`config.mk`:
```
export PLATFORM = ihp-sg13g2
export DESIGN_NAME = fifo_sync_param_flat
export DESIGN_NICKNAME = d
export VERILOG_FILES = /design/src/rtl/fifo_sync_param_if.sv /design/src/rtl/fifo_sync_param.sv /design/src/flat_wrapper.sv
export SDC_FILE = /design/constraint.sdc
export NUM_CORES = 1
export LEC_CHECK = 0
export BUFFER_PORTS_ARGS = -buffer_cell sg13g2_buf_2
export CAP_MARGIN = 20
export CORE_UTILIZATION = 50
export CTS_CLUSTER_DIAMETER = 80
export DETAILED_ROUTE_END_ITERATION = 8
export MAX_ROUTING_LAYER = Metal4
export PLACE_DENSITY = 0.69
export SLEW_MARGIN = 20
export SYNTH_ARGS = -nofsm -noshare
export SYNTH_HDL_FRONTEND = slang
export SYNTH_SLANG_ARGS = --single-unit
```
`constraint.sdc`:
```
create_clock -name clk -period 2.12 [get_ports clk]
set_input_delay 0.53 -clock clk [delete_from_list [all_inputs] [get_ports clk]]
set_output_delay 0.53 -clock clk [all_outputs]
set_load 0.02 [all_outputs]
```
`src/rtl/fifo_sync_param_if.sv`:
```
`default_nettype none
// ============================================================================
//  Module   : fifo_sync_param_if
//  Purpose  : Bundles the write/read handshake and status signals of
//             fifo_sync_param.
//             master : producer/consumer side (drives requests, sees status)
//             slave  : FIFO side (sees requests, drives data/status)
//  Signals  : wr_en, wr_data, rd_en, clear_flags          (master -> slave)
//             rd_data, rd_valid, full, empty, almost_full,
//             almost_empty, overflow, underflow, count     (slave -> master)
//  Revision : 1.0  initial parametrised release
// ============================================================================
interface fifo_sync_param_if #(
    parameter int WIDTH = 8,
    parameter int DEPTH = 32
);
    localparam int AW = $clog2(DEPTH);

    logic             wr_en;
    logic [WIDTH-1:0] wr_data;
    logic             rd_en;
    logic             clear_flags;
    logic [WIDTH-1:0] rd_data;
    logic             rd_valid;
    logic             full;
    logic             empty;
    logic             almost_full;
    logic             almost_empty;
    logic             overflow;
    logic             underflow;
    logic [AW:0]      count;

    modport master (
        output wr_en, wr_data, rd_en, clear_flags,
        input  rd_data, rd_valid, full, empty, almost_full, almost_empty,
               overflow, underflow, count
    );

    modport slave (
        input  wr_en, wr_data, rd_en, clear_flags,
        output rd_data, rd_valid, full, empty, almost_full, almost_empty,
               overflow, underflow, count
    );
endinterface
`default_nettype wire

```
`src/rtl/fifo_sync_param.sv`:
```
`default_nettype none
// ============================================================================
//  Module   : fifo_sync_param
//  Purpose  : Parametrised single-clock FIFO with occupancy count,
//             programmable almost-full/almost-empty thresholds, sticky
//             overflow/underflow flags and simultaneous read+write.
//  Ports    : clk    - clock, all logic on rising edge
//             rst_n  - synchronous active-low reset
//             bus    - fifo_sync_param_if.slave (requests in, data/status out)
//  Params   : WIDTH, DEPTH (power of two, >=2), AF_LEVEL (1..DEPTH),
//             AE_LEVEL (0..DEPTH-1)
//  Revision : 1.0  initial parametrised release
// ============================================================================
module fifo_sync_param #(
    parameter int WIDTH    = 8,
    parameter int DEPTH    = 32,
    parameter int AF_LEVEL = 28,
    parameter int AE_LEVEL = 4
) (
    input  logic             clk,
    input  logic             rst_n,
    fifo_sync_param_if.slave bus
);
    localparam int AW = $clog2(DEPTH);

    localparam logic [AW:0] c_DEPTH_CNT = (AW+1)'(DEPTH);
    localparam logic [AW:0] c_AF_CNT    = (AW+1)'(AF_LEVEL);
    localparam logic [AW:0] c_AE_CNT    = (AW+1)'(AE_LEVEL);

    // Storage is deliberately left without reset.
    logic [WIDTH-1:0] r_mem [DEPTH];

    logic [AW:0]      r_wr_ptr;
    logic [AW:0]      r_rd_ptr;
    logic [AW:0]      r_count;
    logic [WIDTH-1:0] r_rd_data;
    logic             r_rd_valid;
    logic             r_overflow;
    logic             r_underflow;

    logic w_empty;
    logic w_full;
    logic w_do_rd;
    logic w_do_wr;

    // Status decodes straight from the registered count.
    assign w_empty = (r_count == '0);
    assign w_full  = (r_count == c_DEPTH_CNT);

    // A read on a full FIFO frees a slot in the same cycle, so a concurrent
    // write is accepted. A read on an empty FIFO is never accepted, so there
    // is no write-to-read fall-through.
    assign w_do_rd = bus.rd_en & ~w_empty;
    assign w_do_wr = bus.wr_en & (~w_full | w_do_rd);

    // Storage write; reset suppresses it so a reset cycle leaves memory alone.
    always_ff @(posedge clk) begin
        if (rst_n && w_do_wr) begin
            r_mem[r_wr_ptr[AW-1:0]] <= bus.wr_data;
        end
    end

    // Pointers carry one extra bit and wrap modulo 2^(AW+1); only the low AW
    // bits address the array.
    always_ff @(posedge clk) begin
        if (!rst_n) begin
            r_wr_ptr <= '0;
            r_rd_ptr <= '0;
        end else begin
            if (w_do_wr) begin
                r_wr_ptr <= r_wr_ptr + 1'b1;
            end
            if (w_do_rd) begin
                r_rd_ptr <= r_rd_ptr + 1'b1;
            end
        end
    end

    // Occupancy: simultaneous accept leaves it unchanged.
    always_ff @(posedge clk) begin
        if (!rst_n) begin
            r_count <= '0;
        end else if (w_do_wr && !w_do_rd) begin
            r_count <= r_count + 1'b1;
        end else if (w_do_rd && !w_do_wr) begin
            r_count <= r_count - 1'b1;
        end
    end

    // Registered read port; rd_data holds its last value when no read occurs.
    always_ff @(posedge clk) begin
        if (!rst_n) begin
            r_rd_data  <= '0;
            r_rd_valid <= 1'b0;
        end else begin
            r_rd_valid <= w_do_rd;
            if (w_do_rd) begin
                r_rd_data <= r_mem[r_rd_ptr[AW-1:0]];
            end
        end
    end

    // Sticky error flags; a new error event overrides clear_flags.
    always_ff @(posedge clk) begin
        if (!rst_n) begin
            r_overflow  <= 1'b0;
            r_underflow <= 1'b0;
        end else begin
            r_overflow  <= (bus.wr_en & ~w_do_wr) | (r_overflow  & ~bus.clear_flags);
            r_underflow <= (bus.rd_en & w_empty)  | (r_underflow & ~bus.clear_flags);
        end
    end

    assign bus.rd_data      = r_rd_data;
    assign bus.rd_valid     = r_rd_valid;
    assign bus.full         = w_full;
    assign bus.empty        = w_empty;
    assign bus.almost_full  = (r_count >= c_AF_CNT);
    assign bus.almost_empty = (r_count <= c_AE_CNT);
    assign bus.overflow     = r_overflow;
    assign bus.underflow    = r_underflow;
    assign bus.count        = r_count;

endmodule
`default_nettype wire

```
`src/flat_wrapper.sv`:
```
// flat-port wrapper written by rule: the top's interface ports become plain ports
module fifo_sync_param_flat 
#(
    parameter int WIDTH    = 8,
    parameter int DEPTH    = 32,
    parameter int AF_LEVEL = 28,
    parameter int AE_LEVEL = 4
)
  (clk, rst_n, bus_wr_en, bus_wr_data, bus_rd_en, bus_clear_flags, bus_rd_data, bus_rd_valid, bus_full, bus_empty, bus_almost_full, bus_almost_empty, bus_overflow, bus_underflow, bus_count);
  fifo_sync_param_if #(.WIDTH(WIDTH), .DEPTH(DEPTH)) bus_i ();
  input  logic clk;
  input  logic rst_n;
  input wire logic [$bits(bus_i.wr_en)-1:0] bus_wr_en;
  input wire logic [$bits(bus_i.wr_data)-1:0] bus_wr_data;
  input wire logic [$bits(bus_i.rd_en)-1:0] bus_rd_en;
  input wire logic [$bits(bus_i.clear_flags)-1:0] bus_clear_flags;
  output wire logic [$bits(bus_i.rd_data)-1:0] bus_rd_data;
  output wire logic [$bits(bus_i.rd_valid)-1:0] bus_rd_valid;
  output wire logic [$bits(bus_i.full)-1:0] bus_full;
  output wire logic [$bits(bus_i.empty)-1:0] bus_empty;
  output wire logic [$bits(bus_i.almost_full)-1:0] bus_almost_full;
  output wire logic [$bits(bus_i.almost_empty)-1:0] bus_almost_empty;
  output wire logic [$bits(bus_i.overflow)-1:0] bus_overflow;
  output wire logic [$bits(bus_i.underflow)-1:0] bus_underflow;
  output wire logic [$bits(bus_i.count)-1:0] bus_count;
  assign bus_i.wr_en = bus_wr_en;
  assign bus_i.wr_data = bus_wr_data;
  assign bus_i.rd_en = bus_rd_en;
  assign bus_i.clear_flags = bus_clear_flags;
  assign bus_rd_data = bus_i.rd_data;
  assign bus_rd_valid = bus_i.rd_valid;
  assign bus_full = bus_i.full;
  assign bus_empty = bus_i.empty;
  assign bus_almost_full = bus_i.almost_full;
  assign bus_almost_empty = bus_i.almost_empty;
  assign bus_overflow = bus_i.overflow;
  assign bus_underflow = bus_i.underflow;
  assign bus_count = bus_i.count;
  fifo_sync_param #(.WIDTH(WIDTH), .DEPTH(DEPTH), .AF_LEVEL(AF_LEVEL), .AE_LEVEL(AE_LEVEL)) u_core (.clk(clk), .rst_n(rst_n), .bus(bus_i));
endmodule
```
`ihp-sg13g2_excerpts/config.mk`:
```
# Some lines of ihp-sg13g2/config.mk
# The design's config.mk overrides what is set with ?=.
export DONT_USE_CELLS += \
sg13g2_lgcp_1 \
sg13g2_sighold \
sg13g2_slgcp_1 \
sg13g2_dfrbp_2
export MIN_ROUTING_LAYER    ?= Metal2
export MAX_ROUTING_LAYER    ?= Metal5
```
`ihp-sg13g2_excerpts/tech.lef`:
```
# Some lines of ihp-sg13g2/lef/sg13g2_tech.lef
LAYER Metal1
  TYPE ROUTING ;
  DIRECTION HORIZONTAL ;
  PITCH 0.42 ;
  WIDTH 0.16 ;
END Metal1
LAYER Metal2
  TYPE ROUTING ;
  DIRECTION VERTICAL ;
  PITCH 0.48 ;
  WIDTH 0.20 ;
END Metal2
LAYER Metal3
  TYPE ROUTING ;
  DIRECTION HORIZONTAL ;
  PITCH 0.42 ;
  WIDTH 0.20 ;
END Metal3
LAYER Metal4
  TYPE ROUTING ;
  DIRECTION VERTICAL ;
  PITCH 0.48 ;
  WIDTH 0.20 ;
END Metal4
LAYER Metal5
  TYPE ROUTING ;
  DIRECTION HORIZONTAL ;
  PITCH 0.42 ;
  WIDTH 0.20 ;
END Metal5
# Some lines of ihp-sg13g2/lef/sg13g2_stdcell.lef
SITE CoreSite
  CLASS CORE ;
  SIZE 0.48 BY 3.78 ;
END CoreSite
```
`ihp-sg13g2_excerpts/setRC.tcl`:
```
# Some lines of ihp-sg13g2/setRC.tcl
# kohm/um and pF/um, for estimates until the routed wires are extracted.
set_layer_rc -layer Metal2 -resistance 2.53519E-03 -capacitance 1.69121E-04
set_layer_rc -layer Metal3 -resistance 1.54329E-03 -capacitance 1.82832E-04
set_layer_rc -layer Metal4 -resistance 6.31424E-04 -capacitance 1.66454E-04
set_layer_rc -layer Metal5 -resistance 6.84051E-04 -capacitance 8.57431E-05
set_wire_rc -signal -resistance 2.07259E-03 -capacitance 1.73072E-04
set_wire_rc -clock -resistance 2.48603E-03 -capacitance 1.44812E-04
```
`ihp-sg13g2_excerpts/cells.lib`:
```
/* Excerpt of the cell library that the flow read, with its values unchanged. It holds, for a
   selection of cell families, the type with the most total area after synthesis (run 1). It also
   covers part of the worst setup path after layout (run 1). Some of that path's arcs have their
   delay table, with only the index points near the path's slews and loads. Where several tables fit
   an arc's edges, the slowest sets its delay; tables that set no delay on this path are left out.
   Further tables are examples, with their first few index points only. Other cells, attributes and
   tables are omitted. */
/* ihp-sg13g2/lib/sg13g2_stdcell_typ_1p20V_25C.lib */
library (sg13g2_stdcell_typ_1p20V_25C) {
  delay_model : table_lookup;
  capacitive_load_unit (1,pf);
  leakage_power_unit : "1pW";
  time_unit : "1ns";
  voltage_unit : "1V";
  nom_temperature : 25;
  nom_voltage : 1.2;
  operating_conditions (sg13g2_stdcell_typ_1p20V_25C) {
    process : 1;
    temperature : 25;
    voltage : 1.2;
  }
  lu_table_template (TIMING_DELAY_7x7ds1) {
    variable_1 : input_net_transition;
    variable_2 : total_output_net_capacitance;
  }
  power_lut_template (passive_POWER_7x1ds1) {
    variable_1 : input_transition_time;
  }
  cell (sg13g2_buf_8) {
    area : 23.5872;
    cell_leakage_power : 692.69;
    pin (X) {
      direction : "output";
      function : "A";
      max_capacitance : 2.4;
    }
    pin (A) {
      direction : "input";
      capacitance : 0.00856578;
      rise_capacitance : 0.00870885;
      fall_capacitance : 0.00842272;
    }
  }
  cell (sg13g2_dfrbpq_1) {
    area : 48.9888;
    cell_leakage_power : 510.516;
    pin (Q) {
      direction : "output";
      function : "IQ";
      max_capacitance : 0.3;
    }
    pin (CLK) {
      direction : "input";
      capacitance : 0.00276968;
      rise_capacitance : 0.00296935;
      fall_capacitance : 0.00253673;
      internal_power () {
        rise_power (passive_POWER_7x1ds1) {
          index_1 ("0.0186, 0.0966");
          values ( \
            "0.0110468, 0.0106605" \
          );
        }
      }
    }
    pin (D) {
      direction : "input";
      capacitance : 0.00141962;
      rise_capacitance : 0.00140953;
      fall_capacitance : 0.00142972;
    }
    pin (RESET_B) {
      direction : "input";
      capacitance : 0.00508666;
      rise_capacitance : 0.00509659;
      fall_capacitance : 0.00507838;
    }
    ff (IQ,IQN) {
      clear : "RESET_B'";
      clocked_on : "CLK";
      next_state : "D";
    }
  }
  cell (sg13g2_mux2_1) {
    area : 18.144;
    cell_leakage_power : 246.339;
    pin (X) {
      direction : "output";
      function : "(!S*A0)+(S*A1)";
      max_capacitance : 0.3;
      timing () {
        related_pin : "S";
        timing_sense : negative_unate;
        timing_type : combinational;
        when : "(A0 * !A1)";
        cell_fall (TIMING_DELAY_7x7ds1) {
          index_1 ("0.174, 0.3294, 0.6408, 1.263");
          index_2 ("0.001, 0.0234");
          values ( \
            "0.193266, 0.259153", \
            "0.223782, 0.289763", \
            "0.268417, 0.334422", \
            "0.330238, 0.396961" \
          );
        }
      }
    }
    pin (A0) {
      direction : "input";
      capacitance : 0.00278055;
      rise_capacitance : 0.00282301;
      fall_capacitance : 0.00273808;
    }
    pin (A1) {
      direction : "input";
      capacitance : 0.00288461;
      rise_capacitance : 0.0029269;
      fall_capacitance : 0.00284232;
    }
    pin (S) {
      direction : "input";
      capacitance : 0.00505031;
      rise_capacitance : 0.00509659;
      fall_capacitance : 0.00500403;
    }
  }
  cell (sg13g2_nand2_1) {
    area : 7.2576;
    pin (Y) {
      direction : "output";
      function : "!(A*B)";
      max_capacitance : 0.3;
      timing () {
        related_pin : "A";
        timing_sense : negative_unate;
        timing_type : combinational;
        cell_rise (TIMING_DELAY_7x7ds1) {
          index_1 ("0.0186, 0.0966");
          index_2 ("0.001, 0.0234, 0.039");
          values ( \
            "0.022718, 0.0868603, 0.130096", \
            "0.0437056, 0.129513, 0.174291" \
          );
        }
      }
    }
    pin (A) {
      direction : "input";
      capacitance : 0.00288593;
      rise_capacitance : 0.00292764;
      fall_capacitance : 0.00284422;
    }
    pin (B) {
      direction : "input";
      capacitance : 0.00297812;
      rise_capacitance : 0.00309603;
      fall_capacitance : 0.0028602;
    }
  }
  cell (sg13g2_nand2b_1) {
    area : 9.072;
    cell_leakage_power : 128.618;
    pin (Y) {
      direction : "output";
      function : "!(!A_N*B)";
      max_capacitance : 0.3;
    }
    pin (A_N) {
      direction : "input";
      capacitance : 0.00224218;
      rise_capacitance : 0.0022721;
      fall_capacitance : 0.00221226;
    }
    pin (B) {
      direction : "input";
      capacitance : 0.00302537;
      rise_capacitance : 0.00314371;
      fall_capacitance : 0.00290704;
    }
  }
  cell (sg13g2_nor4_2) {
    area : 21.7728;
    pin (Y) {
      direction : "output";
      function : "!(A+B+C+D)";
      max_capacitance : 0.6;
      timing () {
        related_pin : "C";
        timing_sense : negative_unate;
        timing_type : combinational;
        cell_rise (TIMING_DELAY_7x7ds1) {
          index_1 ("0.0186, 0.0966, 0.174");
          index_2 ("0.001, 0.0468");
          values ( \
            "0.0914896, 0.366506", \
            "0.115165, 0.392629", \
            "0.13108, 0.416917" \
          );
        }
      }
    }
    pin (A) {
      direction : "input";
      capacitance : 0.00575888;
      rise_capacitance : 0.00569235;
      fall_capacitance : 0.0058254;
    }
    pin (B) {
      direction : "input";
      capacitance : 0.00571716;
      rise_capacitance : 0.00569981;
      fall_capacitance : 0.0057345;
    }
    pin (C) {
      direction : "input";
      capacitance : 0.00567206;
      rise_capacitance : 0.00570015;
      fall_capacitance : 0.00564397;
    }
    pin (D) {
      direction : "input";
      capacitance : 0.00553397;
      rise_capacitance : 0.00571868;
      fall_capacitance : 0.00534926;
    }
  }
  cell (sg13g2_o21ai_1) {
    area : 9.072;
    cell_leakage_power : 126.64;
    pin (Y) {
      direction : "output";
      function : "!((A1+A2)*B1)";
      max_capacitance : 0.3;
    }
    pin (A1) {
      direction : "input";
      capacitance : 0.00337155;
      rise_capacitance : 0.00346418;
      fall_capacitance : 0.00327892;
    }
    pin (A2) {
      direction : "input";
      capacitance : 0.0033406;
      rise_capacitance : 0.00352754;
      fall_capacitance : 0.00315366;
    }
    pin (B1) {
      direction : "input";
      capacitance : 0.00320963;
      rise_capacitance : 0.00329962;
      fall_capacitance : 0.00311964;
    }
  }
  cell (sg13g2_or3_2) {
    area : 14.5152;
    pin (X) {
      direction : "output";
      function : "(A+B+C)";
      max_capacitance : 0.6;
      timing () {
        related_pin : "B";
        timing_sense : positive_unate;
        timing_type : combinational;
        cell_fall (TIMING_DELAY_7x7ds1) {
          index_1 ("0.0186, 0.0966, 0.174");
          index_2 ("0.001, 0.0468");
          values ( \
            "0.162252, 0.253196", \
            "0.19095, 0.282222", \
            "0.214567, 0.306466" \
          );
        }
      }
    }
    pin (A) {
      direction : "input";
      capacitance : 0.00258569;
      rise_capacitance : 0.00259398;
      fall_capacitance : 0.00257739;
    }
    pin (B) {
      direction : "input";
      capacitance : 0.00252154;
      rise_capacitance : 0.00255633;
      fall_capacitance : 0.00248675;
    }
    pin (C) {
      direction : "input";
      capacitance : 0.00239671;
      rise_capacitance : 0.002495;
      fall_capacitance : 0.00229842;
    }
  }
}
```
# Yosys cells after proc, flatten, opt, wreduce, memory -nomap -nowiden
# Memories as Yosys holds them, arrays and structs flattened. A register that Yosys moved wholly into a read port is not among the register bits.
# Index checks and enable logic that the tools add are counted.
# W data, S select, Z words.
dict set report op_classes {
  n_mux 4
  n_lt_le_gt_ge 2
  n_eq_ne 1
  n_reduce_logical 8
  addsub 4
  bitwise 13
}
# op count
set op_table {}
lappend op_table {{$add A6 B1 Y6 const B} 3}
lappend op_table {{$mux W6} 2}
lappend op_table {{$and A1 B1 Y1} 6}
lappend op_table {{$eq A6 B6 Y1 const B} 1}
lappend op_table {{$ge A6 B5 Y1 const B} 1}
lappend op_table {{$le A6 B3 Y1 const B} 1}
lappend op_table {{$logic_not A6 Y1} 1}
lappend op_table {{$sub A6 B1 Y6 const B} 1}
lappend op_table {{$not A1 Y1} 4}
lappend op_table {{$logic_and A1 B1 Y1} 3}
lappend op_table {{$logic_not A1 Y1} 3}
lappend op_table {{$or A1 B1 Y1} 3}
lappend op_table {{$mux W1} 2}
lappend op_table {{$reduce_bool A2 Y1} 1}
dict set report word_totals {
  memories 1
  register_bits 21
  out_inout_bits 21
  inputBits 13
  wordCells 39
  mem_bits_rw 256
}
# memory depth word_bits read_ports rd_ports_with_merged_regs wr line_no
set mem_list {}
lappend mem_list {u_core.r_mem 32 8 1 1 1 fifo_sync_param.sv:31} ;# logic [WIDTH-1:0] r_mem [DEPTH];

# Logic depth before layout (Yosys ltp)
# Gate-level depths: netlist (run 1).
dict set report logic_depth {
  ltp_word 9
  ltp_mapped 9
  depth_no_buf 6
}

# Worst setup path before layout (run 1)
# No wires, ideal clock.
dict set report synth_timing {
  path_kind {input-to-reg}
  startpoint {in bus_rd_en}
  endpoint {mem u_core.r_mem[10][0]}
  stages 8
  required_time_ps 1998
  setup_ps 122
  arrival_time_ps 1308
  slack_ps 690
  cell_sequence {buf_8 > nor4_2 > buf_8 > nand2b_2 > nor2_2 > nand2_2 > buf_8 > mux2_1}
}
dict set report synth_via {
  elab_chain_cells 6
}
# item line_no
set synth_rtl {}
lappend synth_rtl {{start: declaration} flat_wrapper.sv:15} ;# input wire logic [$bits(bus_i.rd_en)-1:0] bus_rd_en;
lappend synth_rtl {{$and A1 B1 Y1} fifo_sync_param.sv:53} ;# assign w_do_rd = bus.rd_en & ~w_empty;
lappend synth_rtl {{$or A1 B1 Y1} fifo_sync_param.sv:54} ;# assign w_do_wr = bus.wr_en & (~w_full | w_do_rd);
lappend synth_rtl {{$and A1 B1 Y1} fifo_sync_param.sv:54}
lappend synth_rtl {{$logic_and A1 B1 Y1} fifo_sync_param.sv:58} ;# if (rst_n && w_do_wr) begin
lappend synth_rtl {{$mux W1} fifo_sync_param.sv:58}
lappend synth_rtl {{$mux W1 (implied by the code)} fifo_sync_param.sv:59} ;# r_mem[r_wr_ptr[AW-1:0]] <= bus.wr_data;
lappend synth_rtl {{end: declaration} fifo_sync_param.sv:31}
# Every way passes these cells.

# Final worst setup path (run 1)
dict set report layout_timing {
  startpoint {reg u_core.r_count[3], in the netlist u_core.bus.count[3]}
  endpoint {mem u_core.r_mem[0][3]}
}
dict set report layout_via {
  elab_chain_cells 8
}
# item line_no
set layout_rtl {}
lappend layout_rtl {{start: declaration} fifo_sync_param.sv:35} ;# logic [AW:0] r_count;
lappend layout_rtl {{start signal: assignment} fifo_sync_param.sv:84} ;# r_count <= r_count + 1'b1;
lappend layout_rtl {{start signal: assignment} fifo_sync_param.sv:86} ;# r_count <= r_count - 1'b1;
lappend layout_rtl {{$logic_not A6 Y1} fifo_sync_param.sv:47} ;# assign w_empty = (r_count == '0);
lappend layout_rtl {{$not A1 Y1} fifo_sync_param.sv:53}
lappend layout_rtl {{$and A1 B1 Y1} fifo_sync_param.sv:53}
lappend layout_rtl {{$or A1 B1 Y1 *} fifo_sync_param.sv:54}
lappend layout_rtl {{$and A1 B1 Y1 *} fifo_sync_param.sv:54}
lappend layout_rtl {{$logic_and A1 B1 Y1 *} fifo_sync_param.sv:58}
lappend layout_rtl {{$mux W1 *} fifo_sync_param.sv:58}
lappend layout_rtl {{$mux W1 (implied by the code) *} fifo_sync_param.sv:59}
# Every way passes the cells marked *; elsewhere a longest branch is shown, timed or not.

# Use of the excerpt's cells after synthesis (run 1)
# lib_cell count area_um2
set synth_cell_usage {}
lappend synth_cell_usage {dfrbpq_1 283 13863.8}
lappend synth_cell_usage {mux2_1 271 4917.0}
lappend synth_cell_usage {buf_8 20 471.7}
lappend synth_cell_usage {o21ai_1 38 344.7}
lappend synth_cell_usage {nand2b_1 34 308.4}
lappend synth_cell_usage {nand2_1 35 254.0}
lappend synth_cell_usage {nor4_2 1 21.8}
lappend synth_cell_usage {or3_2 1 14.5}
lappend synth_cell_usage {{types not in the excerpt (32)} 311 4615.5}
lappend synth_cell_usage {total 994 24811.6}

# Cell delays on the worst setup path of the routed design (run 1)
# Extracted parasitics: loads include the wires, and delays are computed at the effective capacitance, not at the whole load.
dict set report layout_path_start {
  path_kind {reg-to-reg}
  launch_clk_at_ns 0.3057
}
# lib_cell pins edge_in_out input_wire_delay_ns in_slew_ns load_cap_pF cell_delay_ns t_out_ns
set layout_path_arcs {}
lappend layout_path_arcs {dfrbpq_1 CLK->Q rise->fall 0.0000 0.0258 0.0331 0.2338 0.5396}
lappend layout_path_arcs {or3_2 B->X fall->fall 0.0006 0.1069 0.0197 0.2313 0.7714}
lappend layout_path_arcs {nor4_2 C->Y fall->rise 0.0002 0.0655 0.0031 0.1187 0.8903}
lappend layout_path_arcs {buf_1 A->X rise->rise 0.0000 0.0931 0.0505 0.2220 1.1124}
lappend layout_path_arcs {buf_1 A->X rise->rise 0.0022 0.2103 0.0117 0.1428 1.2574}
lappend layout_path_arcs {nor2b_1 A->Y rise->fall 0.0001 0.0602 0.0145 0.0723 1.3298}
lappend layout_path_arcs {nand2_1 A->Y fall->rise 0.0001 0.0584 0.0031 0.0405 1.3704}
lappend layout_path_arcs {buf_1 A->X rise->rise 0.0000 0.0359 0.0904 0.3083 1.6787}
lappend layout_path_arcs {mux2_1 S->X rise->fall 0.0018 0.3702 0.0059 0.2440 1.9245}
dict set report layout_capture {
  arrival_time_ns 1.9245
  required_time_ns 2.3061
  slack_ns 0.3816
}

==> out/qor.csv, run 1 <==
stage,metric,value,unit
yosys,sequential fraction of the synthesis area,55.88,%
finish,storage element area,13860,um2
timing,slew margin rel.,80.10,%
floorplanning,die width,257.8,um
floorplanning,Initial Utilization,50.92,%
clock_network,clock root cell,buf_8,
global_routing,gr busiest metal,Metal2,
timing,Fin. Hold Viols,0,
drt,Iteration-0 DRC Markers,356,
floorplanning,Top Ports,34,
drt,drt first pass iters,4,
timing,final worst slack,0.3816,ns
setup_path,Worst Setup SP,u_core.bus.count[3],
hold_path,Hold Startpoint,u_core.bus.rd_data[5],
yosys,"Warnings, synthesis",1,
drt,final WL,42.94,mm
global_routing,GR Overflow Total,0,
global_routing,largest net degree at the start of global routing,9,
finish,fillcell total,2347,
timing,Tmin final,1.738,ns
global_routing,first-pass GRT wire length,64.86,mm
yosys,Yosys cell types,40,
placement,dpl cells,1295,
timing,Final Setup Violations,0,
power_and_ir_drop,Tot Pwr,0.01462,W
clock_network,clock buffer depth,3,
clock_network,post-CTS setup buffer count,0,
timing,actual slew at the worst max-slew pin,0.4989,ns
power_and_ir_drop,P per Cell Area,510.7,nW/um2
power_and_ir_drop,maximum VDD drop,5.310,mV
setup_path,Crit path largest cell delay,0.31,ns
global_routing,initial antenna violation count,0,
yosys,Mapped Cells,994,
setup_path,cell repeated most along the worst path,buf_1,
drt,drt wl/cell,31.90,um
setup_path,Reg2Reg Depth,8,
placement,Post-DP HPWL,32.00,mm
drt,# DRC,0,
finish,Layout Cells excl Fill,1346,
setup_path,CP Class,reg2reg,
yosys,Yosys top cell by area,dfrbpq_1,
yosys,Synth top area share,55.88,%
drt,Routed Antenna Nets,0,
placement,GPL Wtd Cong,0.5790,
timing,FMAX,0.5752,GHz
drt,via count,7944,
clock_network,clock sink count,283,
timing,RSZ-0062 raised after global routing,no,
setup_path,crit end category,flip-flop,
placement,port buffer count,33,
timing,crit share post-route,82.00,%
finish,most frequent cells in the layout,"dfrbpq_1, tiehi, mux2_1",
floorplanning,Vert. Die Dim,257.8,um
finish,area occupied by multi-input gates,9567,um2
setup_path,CP arrival,1.92,ns
yosys,synth top area cells,"dfrbpq_1, mux2_1, mux4_1",
floorplanning,Site Rows,58,
finish,ANT cells,0,
global_routing,total track usage,11.84,%
setup_path,Reg-to-Reg Start,u_core.bus.count[3],
global_routing,Metal2 global-route usage,20.22,%
finish,Area growth syn-to-layout,15.39,%
clock_network,H-tree depth,3,
clock_network,CTS tree,built,
run,Max Cap Viol,0,
yosys,top_reg_cell synth,dfrbpq_1,
setup_path,crit start category,flip-flop,
global_routing,vias in the first global route,8690,
hold_path,Hold Crit Depth,2,
clock_network,CTS Buf Count,45,
global_routing,Metal3 usage in global routing,14.40,%
setup_path,worst path cell trace,or3_2 -> nor4_2 -> buf_1 -> buf_1 -> nor2b_1 -> nand2_1 -> buf_1 -> mux2_1,
finish,Layout Nets,1355,
timing,sum of negative setup slack,0,ns
hold_path,HP Class,reg2reg,
floorplanning,Die Area,66440,um2
status,status,completed,
finish,proportion of layout cells with a drive suffix above 1,9.287,%
clock_network,worst-skew pair later-pin latency,0.31,ns
clock_network,CTS resizes,0,
floorplanning,# Taps,0,
yosys,Avg Inst Size Synth,24.96,um2
setup_path,Critical Path Fanout Max,8,
yosys,Seq cells post-synth,283,
global_routing,routing usage on Metal4,0.2281,%
setup_path,WP data required,2.31,ns
timing,max-fanout violation count,0,
timing,Worst Skew,0.007995,ns
floorplanning,Core Region,48720,um2
clock_network,"CTS clk-pin slew, worst paths",0.03,ns
drt,via/cell ratio,5.902,
setup_path,"slowest stage cell, crit path",buf_1,
timing,"Slew Viols, Final",0,
placement,pre-CTS WS,0.2267,ns
clock_network,CTS Hold Bufs,0,
yosys,synthesized cell area,24810,um2
power_and_ir_drop,LEAKAGE,1448,nW
-- cells in the mapped netlist, drive strengths merged, types with 2 or more instances --
library cell    n
and2           21
a22oi           9
xnor2          11
nor4            3
o21ai          38
a221oi         11
mux2          272
or3             2
nor2           14
nand2          47
inv             7
a21o            2
nand2b         35
xor2            4
mux4           53
nand3           6
nor3           11
and3            2
buf           112
nor2b          18
or2             5
a21oi          18
nand4           7
dfrbpq        283
-- kinds of logic (layout without fill, tap and decap cells) --
logic type	Yosys count	after routing	synth area share, %
multiplexers	325	325	28.04
flip-flops	283	283	55.88
buffers and inverters	119	189	5.536
XOR/XNOR	15	15	0.8775
AO/OA/AOI/OAI	78	78	3.187
other	1	283	0.02925
AND/OR/NAND/NOR	173	173	6.457
-- flip-flops by register name (all words and copies together) (netlist names) --
signal / count
u_core.bus.count: 6
u_core.bus.rd_data: 8
u_core.r_rd_ptr: 5
u_core.r_mem: 256
u_core.bus.rd_valid: 1
u_core.bus.underflow: 1
u_core.r_wr_ptr: 5
u_core.bus.overflow: 1
-- stage by stage --
step / area (um2) / hold slack (ns) / util (%)
2_1_floorplan: 26860 / 0.2969 / -
3_3_place_gp: 26570 / 0.2843 / 54.54
3_5_place_dp: 26570 / 0.2942 / 54.54
4_1_cts: 28630 / 0.3022 / 58.76
5_1_grt: 28630 / 0.3129 / 58.76
6_report: 28630 / 0.2955 / 58.76
-- power breakdown --
part	total, W	internal (W)	switching [W]
sequential	0.00777	0.00764	0.000126
clock	0.00467	0.00308	0.00159
combinational	0.00218	0.00123	0.000948
total	0.0146	0.0120	0.00266
-- critical path, delay by kind of cell, from the launching register on --
family	cells	cell delay, ns
multiplexers	1	0.24
AND/OR/NAND/NOR	4	0.46
flip-flops	1	0.23
buffers and inverters	3	0.67
-- metal layers --
layer   wire, um  up-vias
Metal2     22290     3587
Metal4      1005        0
Metal3     19640      111
Metal1         -     4246
Metal5         0        -
-- path summary, 6_finish.rpt --
| check | end | slack (ns) |
|---|---|---|
| max | u_core.r_mem[0][3] | 0.38 |
| min | u_core.bus.rd_data[5] | 0.30 |
| max reg2reg | u_core.r_mem[0][3] | 0.38 |
| min reg2reg | u_core.bus.rd_data[5] | 0.30 |
-- final cells by class --
class | count | area share, %
Multi-Input combinational cell | 591 | 33.42
Inverter | 7 | 0.1331
Clock inverter | 1 | 0.02535
Clock buffer | 50 | 7.161
Tie cell | 283 | 7.174
Sequential cell | 283 | 48.42
Timing Repair Buffer | 131 | 3.669
No activity file was read; power rests on OpenSTA's default activity.
==> run 2, diff against run 1 <==
- PLACE_DENSITY: 0.69 -> 0.72
- clock period: 2.12 -> 1.55 ns (I/O delays scaled with it)
==> run 2 against run 1 <==
Sequential share of layout area down 0.98 points. Non-clock buffer count is 37 higher. Worst setup slack got worse by 0.30 ns. Core utilization up 1.2 points. First-iteration DRC count up 26%. Clock power is 36% higher. Count of clock-buffer cells in the layout decreased by 1.
==> out/qor.csv, run 2 (synthesis gave the netlist of run 1 again) <==
stage,metric,value,unit
status,status,completed,
finish,most frequent cells in the layout,"tiehi, dfrbpq_1, mux2_1",
placement,port buffer count,33,
setup_path,crit start category,flip-flop,
floorplanning,Top Ports,34,
setup_path,WP data required,1.73,ns
setup_path,cell repeated most along the worst path,a21oi_1,
timing,Tmin final,1.471,ns
clock_network,clock sink count,283,
setup_path,worst path cell trace,buf_8 -> buf_2 -> mux4_1 -> and2_1 -> a21oi_1 -> o21ai_1 -> a221oi_1 -> a21oi_1,
setup_path,Worst Setup SP,u_core.r_rd_ptr[0],
timing,crit share post-route,94.90,%
drt,final WL,44.27,mm
global_routing,total track usage,12.25,%
timing,Fin. Hold Viols,0,
drt,via/cell ratio,5.902,
clock_network,H-tree depth,3,
floorplanning,# Taps,0,
timing,"Slew Viols, Final",0,
drt,drt first pass iters,4,
run,Max Cap Viol,0,
global_routing,initial antenna violation count,0,
setup_path,CP arrival,1.65,ns
global_routing,largest net degree at the start of global routing,9,
drt,via count,8169,
power_and_ir_drop,LEAKAGE,1434,nW
timing,slew margin rel.,87.32,%
floorplanning,Initial Utilization,50.92,%
hold_path,HP Class,reg2reg,
clock_network,CTS Hold Bufs,0,
finish,Area growth syn-to-layout,17.79,%
clock_network,clock buffer depth,3,
setup_path,Critical Path Fanout Max,8,
finish,proportion of layout cells with a drive suffix above 1,11.56,%
finish,area occupied by multi-input gates,9571,um2
timing,Final Setup Violations,0,
setup_path,Crit path largest cell delay,0.25,ns
timing,max-fanout violation count,0,
finish,max reg flops,256,
global_routing,GR Overflow Total,0,
drt,Routed Antenna Nets,0,
finish,fillcell total,2262,
setup_path,CP Class,reg2reg,
floorplanning,Vert. Die Dim,257.8,um
timing,actual slew at the worst max-slew pin,0.3180,ns
finish,ANT cells,0,
clock_network,CTS tree,built,
power_and_ir_drop,Logic pwr share,15.8,%
drt,Iteration-0 DRC Markers,450,
clock_network,"CTS clk-pin slew, worst paths",0.03,ns
floorplanning,Site Rows,58,
power_and_ir_drop,Tot Pwr,0.02014,W
floorplanning,Die Area,66440,um2
global_routing,first-pass GRT wire length,66.82,mm
placement,GPL Wtd Cong,0.5847,
power_and_ir_drop,Sequential Power Share,52.8,%
floorplanning,Core Region,48720,um2
power_and_ir_drop,Int Pwr,0.01644,W
power_and_ir_drop,P per Cell Area,689.1,nW/um2
drt,# DRC,0,
power_and_ir_drop,maximum VDD drop,6.501,mV
finish,Final Util,59.98,%
power_and_ir_drop,Clk pwr share,31.4,%
clock_network,CTS Buf Count,45,
timing,RSZ-0062 raised after global routing,no,
power_and_ir_drop,switching share of power,18.39,%
finish,storage element area,13870,um2
setup_path,Reg-to-Reg Start,u_core.r_rd_ptr[0],
timing,sum of negative setup slack,0,ns
clock_network,worst-skew pair later-pin latency,0.31,ns
timing,Worst Skew,0.008233,ns
floorplanning,die width,257.8,um
setup_path,buffer and inverter count on the worst path,2,
timing,Hold Worst Slack,0.2995,ns
finish,Layout Nets,1392,
placement,Post-DP HPWL,32.63,mm
finish,"commonest non-fill, non-tap cell in the layout",tiehi,
clock_network,clock root cell,buf_8,
drt,drt wl/cell,31.99,um
setup_path,"slowest stage cell, crit path",mux4_1,
power_and_ir_drop,Net Sw Power,0.003704,W
setup_path,crit end category,flip-flop,
setup_path,Top delay family on crit path,compound AO/OA/AOI/OAI gates,
global_routing,vias in the first global route,8972,
timing,FMAX,0.6799,GHz
hold_path,Hold Startpoint,u_core.bus.rd_data[5],
run 2: changes by cell type in the layout (fill, tap and decap cells not counted):
cell / delta
buf_4: +18
buf_2: +3
nor2b_2: +1
inv_1: +1
buf_8: +11
buf_1: +4
dfrbpq_1: -1
nor2b_1: -1
dfrbpq_2: +1
inv_2: +1
run 2: metrics by stage:
| stage | area [um2] | instances | setup slack (ns) |
|---|---|---|---|
| final | 29230 | 1384 | 0.07910 |
| after global routing | 29230 | 1384 | 0.01435 |
| after CTS | 29200 | 1382 | 0.03645 |
| after detailed placement | 27150 | 1330 | 0.02560 |
| after global placement | 27150 | 1330 | 0.04865 |
| after floorplan | 26860 | 1276 | 0.1275 |
run 2: layer usage:
layer / GRT usage [%] / wire length, um
Metal2: 21.47 / 23450
Metal3: 14.65 / 20240
Metal4: 0 / 572
Metal5: - / 0
run 2: what timing repair did:
action,CTS,global route
setup endpoints to repair,0,15
setup buffers,0,2
resized for setup,0,5
hold endpoints to repair,0,0
run 2: final timing paths:
| check | to | slack, ns | cells after the start |
|---|---|---|---|
| worst max-delay path | u_core.bus.rd_data[3] | 0.08 | 8 |
| worst max register to register | u_core.bus.rd_data[3] | 0.08 | 8 |
| worst min register to register | u_core.bus.rd_data[5] | 0.30 | 2 |
| worst min-delay path | u_core.bus.rd_data[5] | 0.30 | 2 |
run 2: cell type report:
cell class	instances	share of cell area [%]
clock buffers	49	6.934
clock inverters	3	0.06829
inverters	7	0.1304
multi-input cells	591	32.75
flip-flops and latches	283	47.44
tie cells	283	7.028
repair buffers	168	5.649
run 2: power groups by stage:
stage / combinational (W) / sequential [W] / clock, W
floorplan: 0.00245 / 0.0107 / 0
global placement: 0.00312 / 0.0107 / 0
detailed placement: 0.00313 / 0.0107 / 0
CTS: 0.00315 / 0.0106 / 0.00637
global route: 0.00339 / 0.0107 / 0.00664
finish: 0.00318 / 0.0106 / 0.00633
run 2: worst reg2reg max path, stage by stage, from the launching register on:
cell and delay [ns]:
dfrbpq_2 0.23, buf_8 0.12, buf_2 0.14, mux4_1 0.26, and2_1 0.08, a21oi_1 0.15, o21ai_1 0.09, a221oi_1 0.17
a21oi_1 0.11
==> run 3, diff against run 2 <==
- SETUP_SLACK_MARGIN: unset -> 0.15
==> run 3 against run 2 <==
Via count rose by 0.50%. Die area unchanged. Power is 1.7% higher. Maximum frequency rose by 7.8%. Sequential share of layout area shrank 1.1 points.
==> out/qor.csv, run 3 (synthesis gave the netlist of run 1 again) <==
stage,metric,value,unit
status,status,completed,
hold_path,Hold Crit Depth,2,
drt,wire length on Metal2,22.78,mm
floorplanning,Top Ports,34,
clock_network,CTS Buf Count,45,
power_and_ir_drop,P per Cell Area,684.7,nW/um2
drt,Metal3 Routed Length,20.67,mm
global_routing,largest net degree at the start of global routing,9,
global_routing,GR Overflow Total,0,
drt,Routed Antenna Nets,0,
drt,# DRC,0,
setup_path,crit start category,flip-flop,
floorplanning,Initial Utilization,50.92,%
clock_network,CTS tree,built,
global_routing,Metal3 usage in global routing,15.20,%
drt,drt wl/cell,31.48,um
global_routing,gr busiest metal,Metal2,
global_routing,vias in the first global route,9071,
run,Max Cap Viol,0,
global_routing,total track usage,12.07,%
power_and_ir_drop,LEAKAGE,1401,nW
global_routing,initial antenna violation count,0,
power_and_ir_drop,Int Pwr,0.01672,W
drt,final WL,44.07,mm
drt,drt first pass iters,4,
placement,GPL Wtd Cong,0.5635,
floorplanning,Site Rows,58,
power_and_ir_drop,Clk pwr share,31.4,%
timing,sum of negative setup slack,0,ns
drt,via/cell ratio,5.864,
power_and_ir_drop,Net Sw Power,0.003755,W
floorplanning,die width,257.8,um
clock_network,worst-skew pair later-pin latency,0.31,ns
setup_path,CP Class,reg2out,
power_and_ir_drop,maximum VDD drop,12.70,mV
setup_path,CP arrival,0.98,ns
timing,Worst Skew,0.005627,ns
timing,Hold Worst Slack,0.2747,ns
placement,Post-DP HPWL,32.34,mm
clock_network,"CTS clk-pin slew, worst paths",0.03,ns
finish,Layout Nets,1410,
setup_path,WP data required,1.16,ns
power_and_ir_drop,Logic pwr share,16.8,%
clock_network,CTS Hold Bufs,0,
timing,max-fanout violation count,0,
global_routing,Metal2 global-route usage,20.20,%
drt,Iteration-0 DRC Markers,343,
drt,via count,8210,
timing,actual slew at the worst max-slew pin,0.3232,ns
floorplanning,# Taps,0,
finish,Area growth syn-to-layout,20.54,%
finish,proportion of layout cells with a drive suffix above 1,15.14,%
timing,RSZ-0062 raised after global routing,yes,
placement,port buffer count,33,
timing,slew margin rel.,87.11,%
setup_path,Critical Path Fanout Max,4,
finish,max reg flops,256,
global_routing,first-pass GRT wire length,66.48,mm
floorplanning,Die Area,66440,um2
hold_path,HP Class,in2reg,
floorplanning,Core Region,48720,um2
clock_network,clock root cell,buf_8,
timing,Fin. Hold Viols,0,
finish,"commonest non-fill, non-tap cell in the layout",tiehi,
finish,most frequent cells in the layout,"tiehi, dfrbpq_1, mux2_1",
setup_path,crit end category,output pin,
power_and_ir_drop,Sequential Power Share,51.8,%
clock_network,H-tree depth,3,
timing,"Slew Viols, Final",0,
timing,Tmin final,1.364,ns
finish,ANT cells,0,
placement,dpl cells,1334,
timing,crit share post-route,88.00,%
power_and_ir_drop,switching share of power,18.34,%
setup_path,Reg2Reg Depth,6,
floorplanning,Vert. Die Dim,257.8,um
drt,routed wl Metal4,616,um
clock_network,clock sink count,283,
global_routing,routing usage on Metal4,0,%
timing,FMAX,0.7332,GHz
timing,Final Setup Violations,0,
clock_network,clock buffer depth,3,
finish,Layout Cells excl Fill,1400,
[run 3: power by group through the flow]
stage / Clock [W] / Combinational (W) / Sequential (W)
after floorplan: 0 / 0.00245 / 0.0107
after global placement: 0 / 0.00319 / 0.0107
after detailed placement: 0 / 0.00321 / 0.0107
after CTS: 0.00647 / 0.00327 / 0.0106
after global routing: 0.00673 / 0.00366 / 0.0106
final: 0.00643 / 0.00344 / 0.0106
[run 3: metrics by stage]
stage | utilization (%) | power, W | cell area (um2) | setup WS, ns
after floorplan | - | 0.01316 | 26860 | 0.1509
after global placement | 55.89 | 0.01386 | 27230 | 0.06765
after detailed placement | 55.89 | 0.01389 | 27230 | 0.02932
after CTS | 60.35 | 0.02035 | 29400 | 0.1443
after global routing | 61.38 | 0.02103 | 29910 | 0.09174
final | 61.38 | 0.02048 | 29910 | 0.1860
[run 3: final cells by class]
| type | instances | area [um2] |
|---|---|---|
| Sequential cell | 283 | 13870 |
| Clock buffer | 50 | 2072 |
| Tie cell | 283 | 2054 |
| Fill cell | 2252 | 18820 |
| Multi-Input combinational cell | 591 | 9674 |
| Inverter | 7 | 39.92 |
| Timing Repair Buffer | 186 | 2197 |
[run 3: path summary, 6_finish.rpt]
check	startpoint	end	slack, ns
worst max-delay path	u_core.bus.count[1]	bus_full	0.19
worst min-delay path	rst_n	u_core.r_wr_ptr[3]	0.27
worst max register to register	u_core.r_rd_ptr[1]	u_core.bus.rd_data[6]	0.19
worst min register to register	u_core.r_mem[7][6]	u_core.r_mem[7][6]	0.31
[run 3: timing repair]
action | 4_1_cts | 5_1_grt
gates resized for setup | 14 | 60
setup buffers | 3 | 13
setup endpoints to repair | 82 | 251
pin swaps | 2 | 20
cloned | 0 | 0
[run 3: layer usage]
| metal | vias up | part of all wire, % |
|---|---|---|
| Metal5 | - | 0 |
| Metal4 | 0 | 1.4 |
| Metal3 | 82 | 47 |
| Metal2 | 3770 | 52 |
| Metal1 | 4358 | - |
[run 3: worst max-delay path, stage by stage, from the launching register on]
cell and delay [ns]:
dfrbpq_2 0.18, or2_2 0.15, buf_2 0.10, nor3_2 0.11
buf_2 0.13
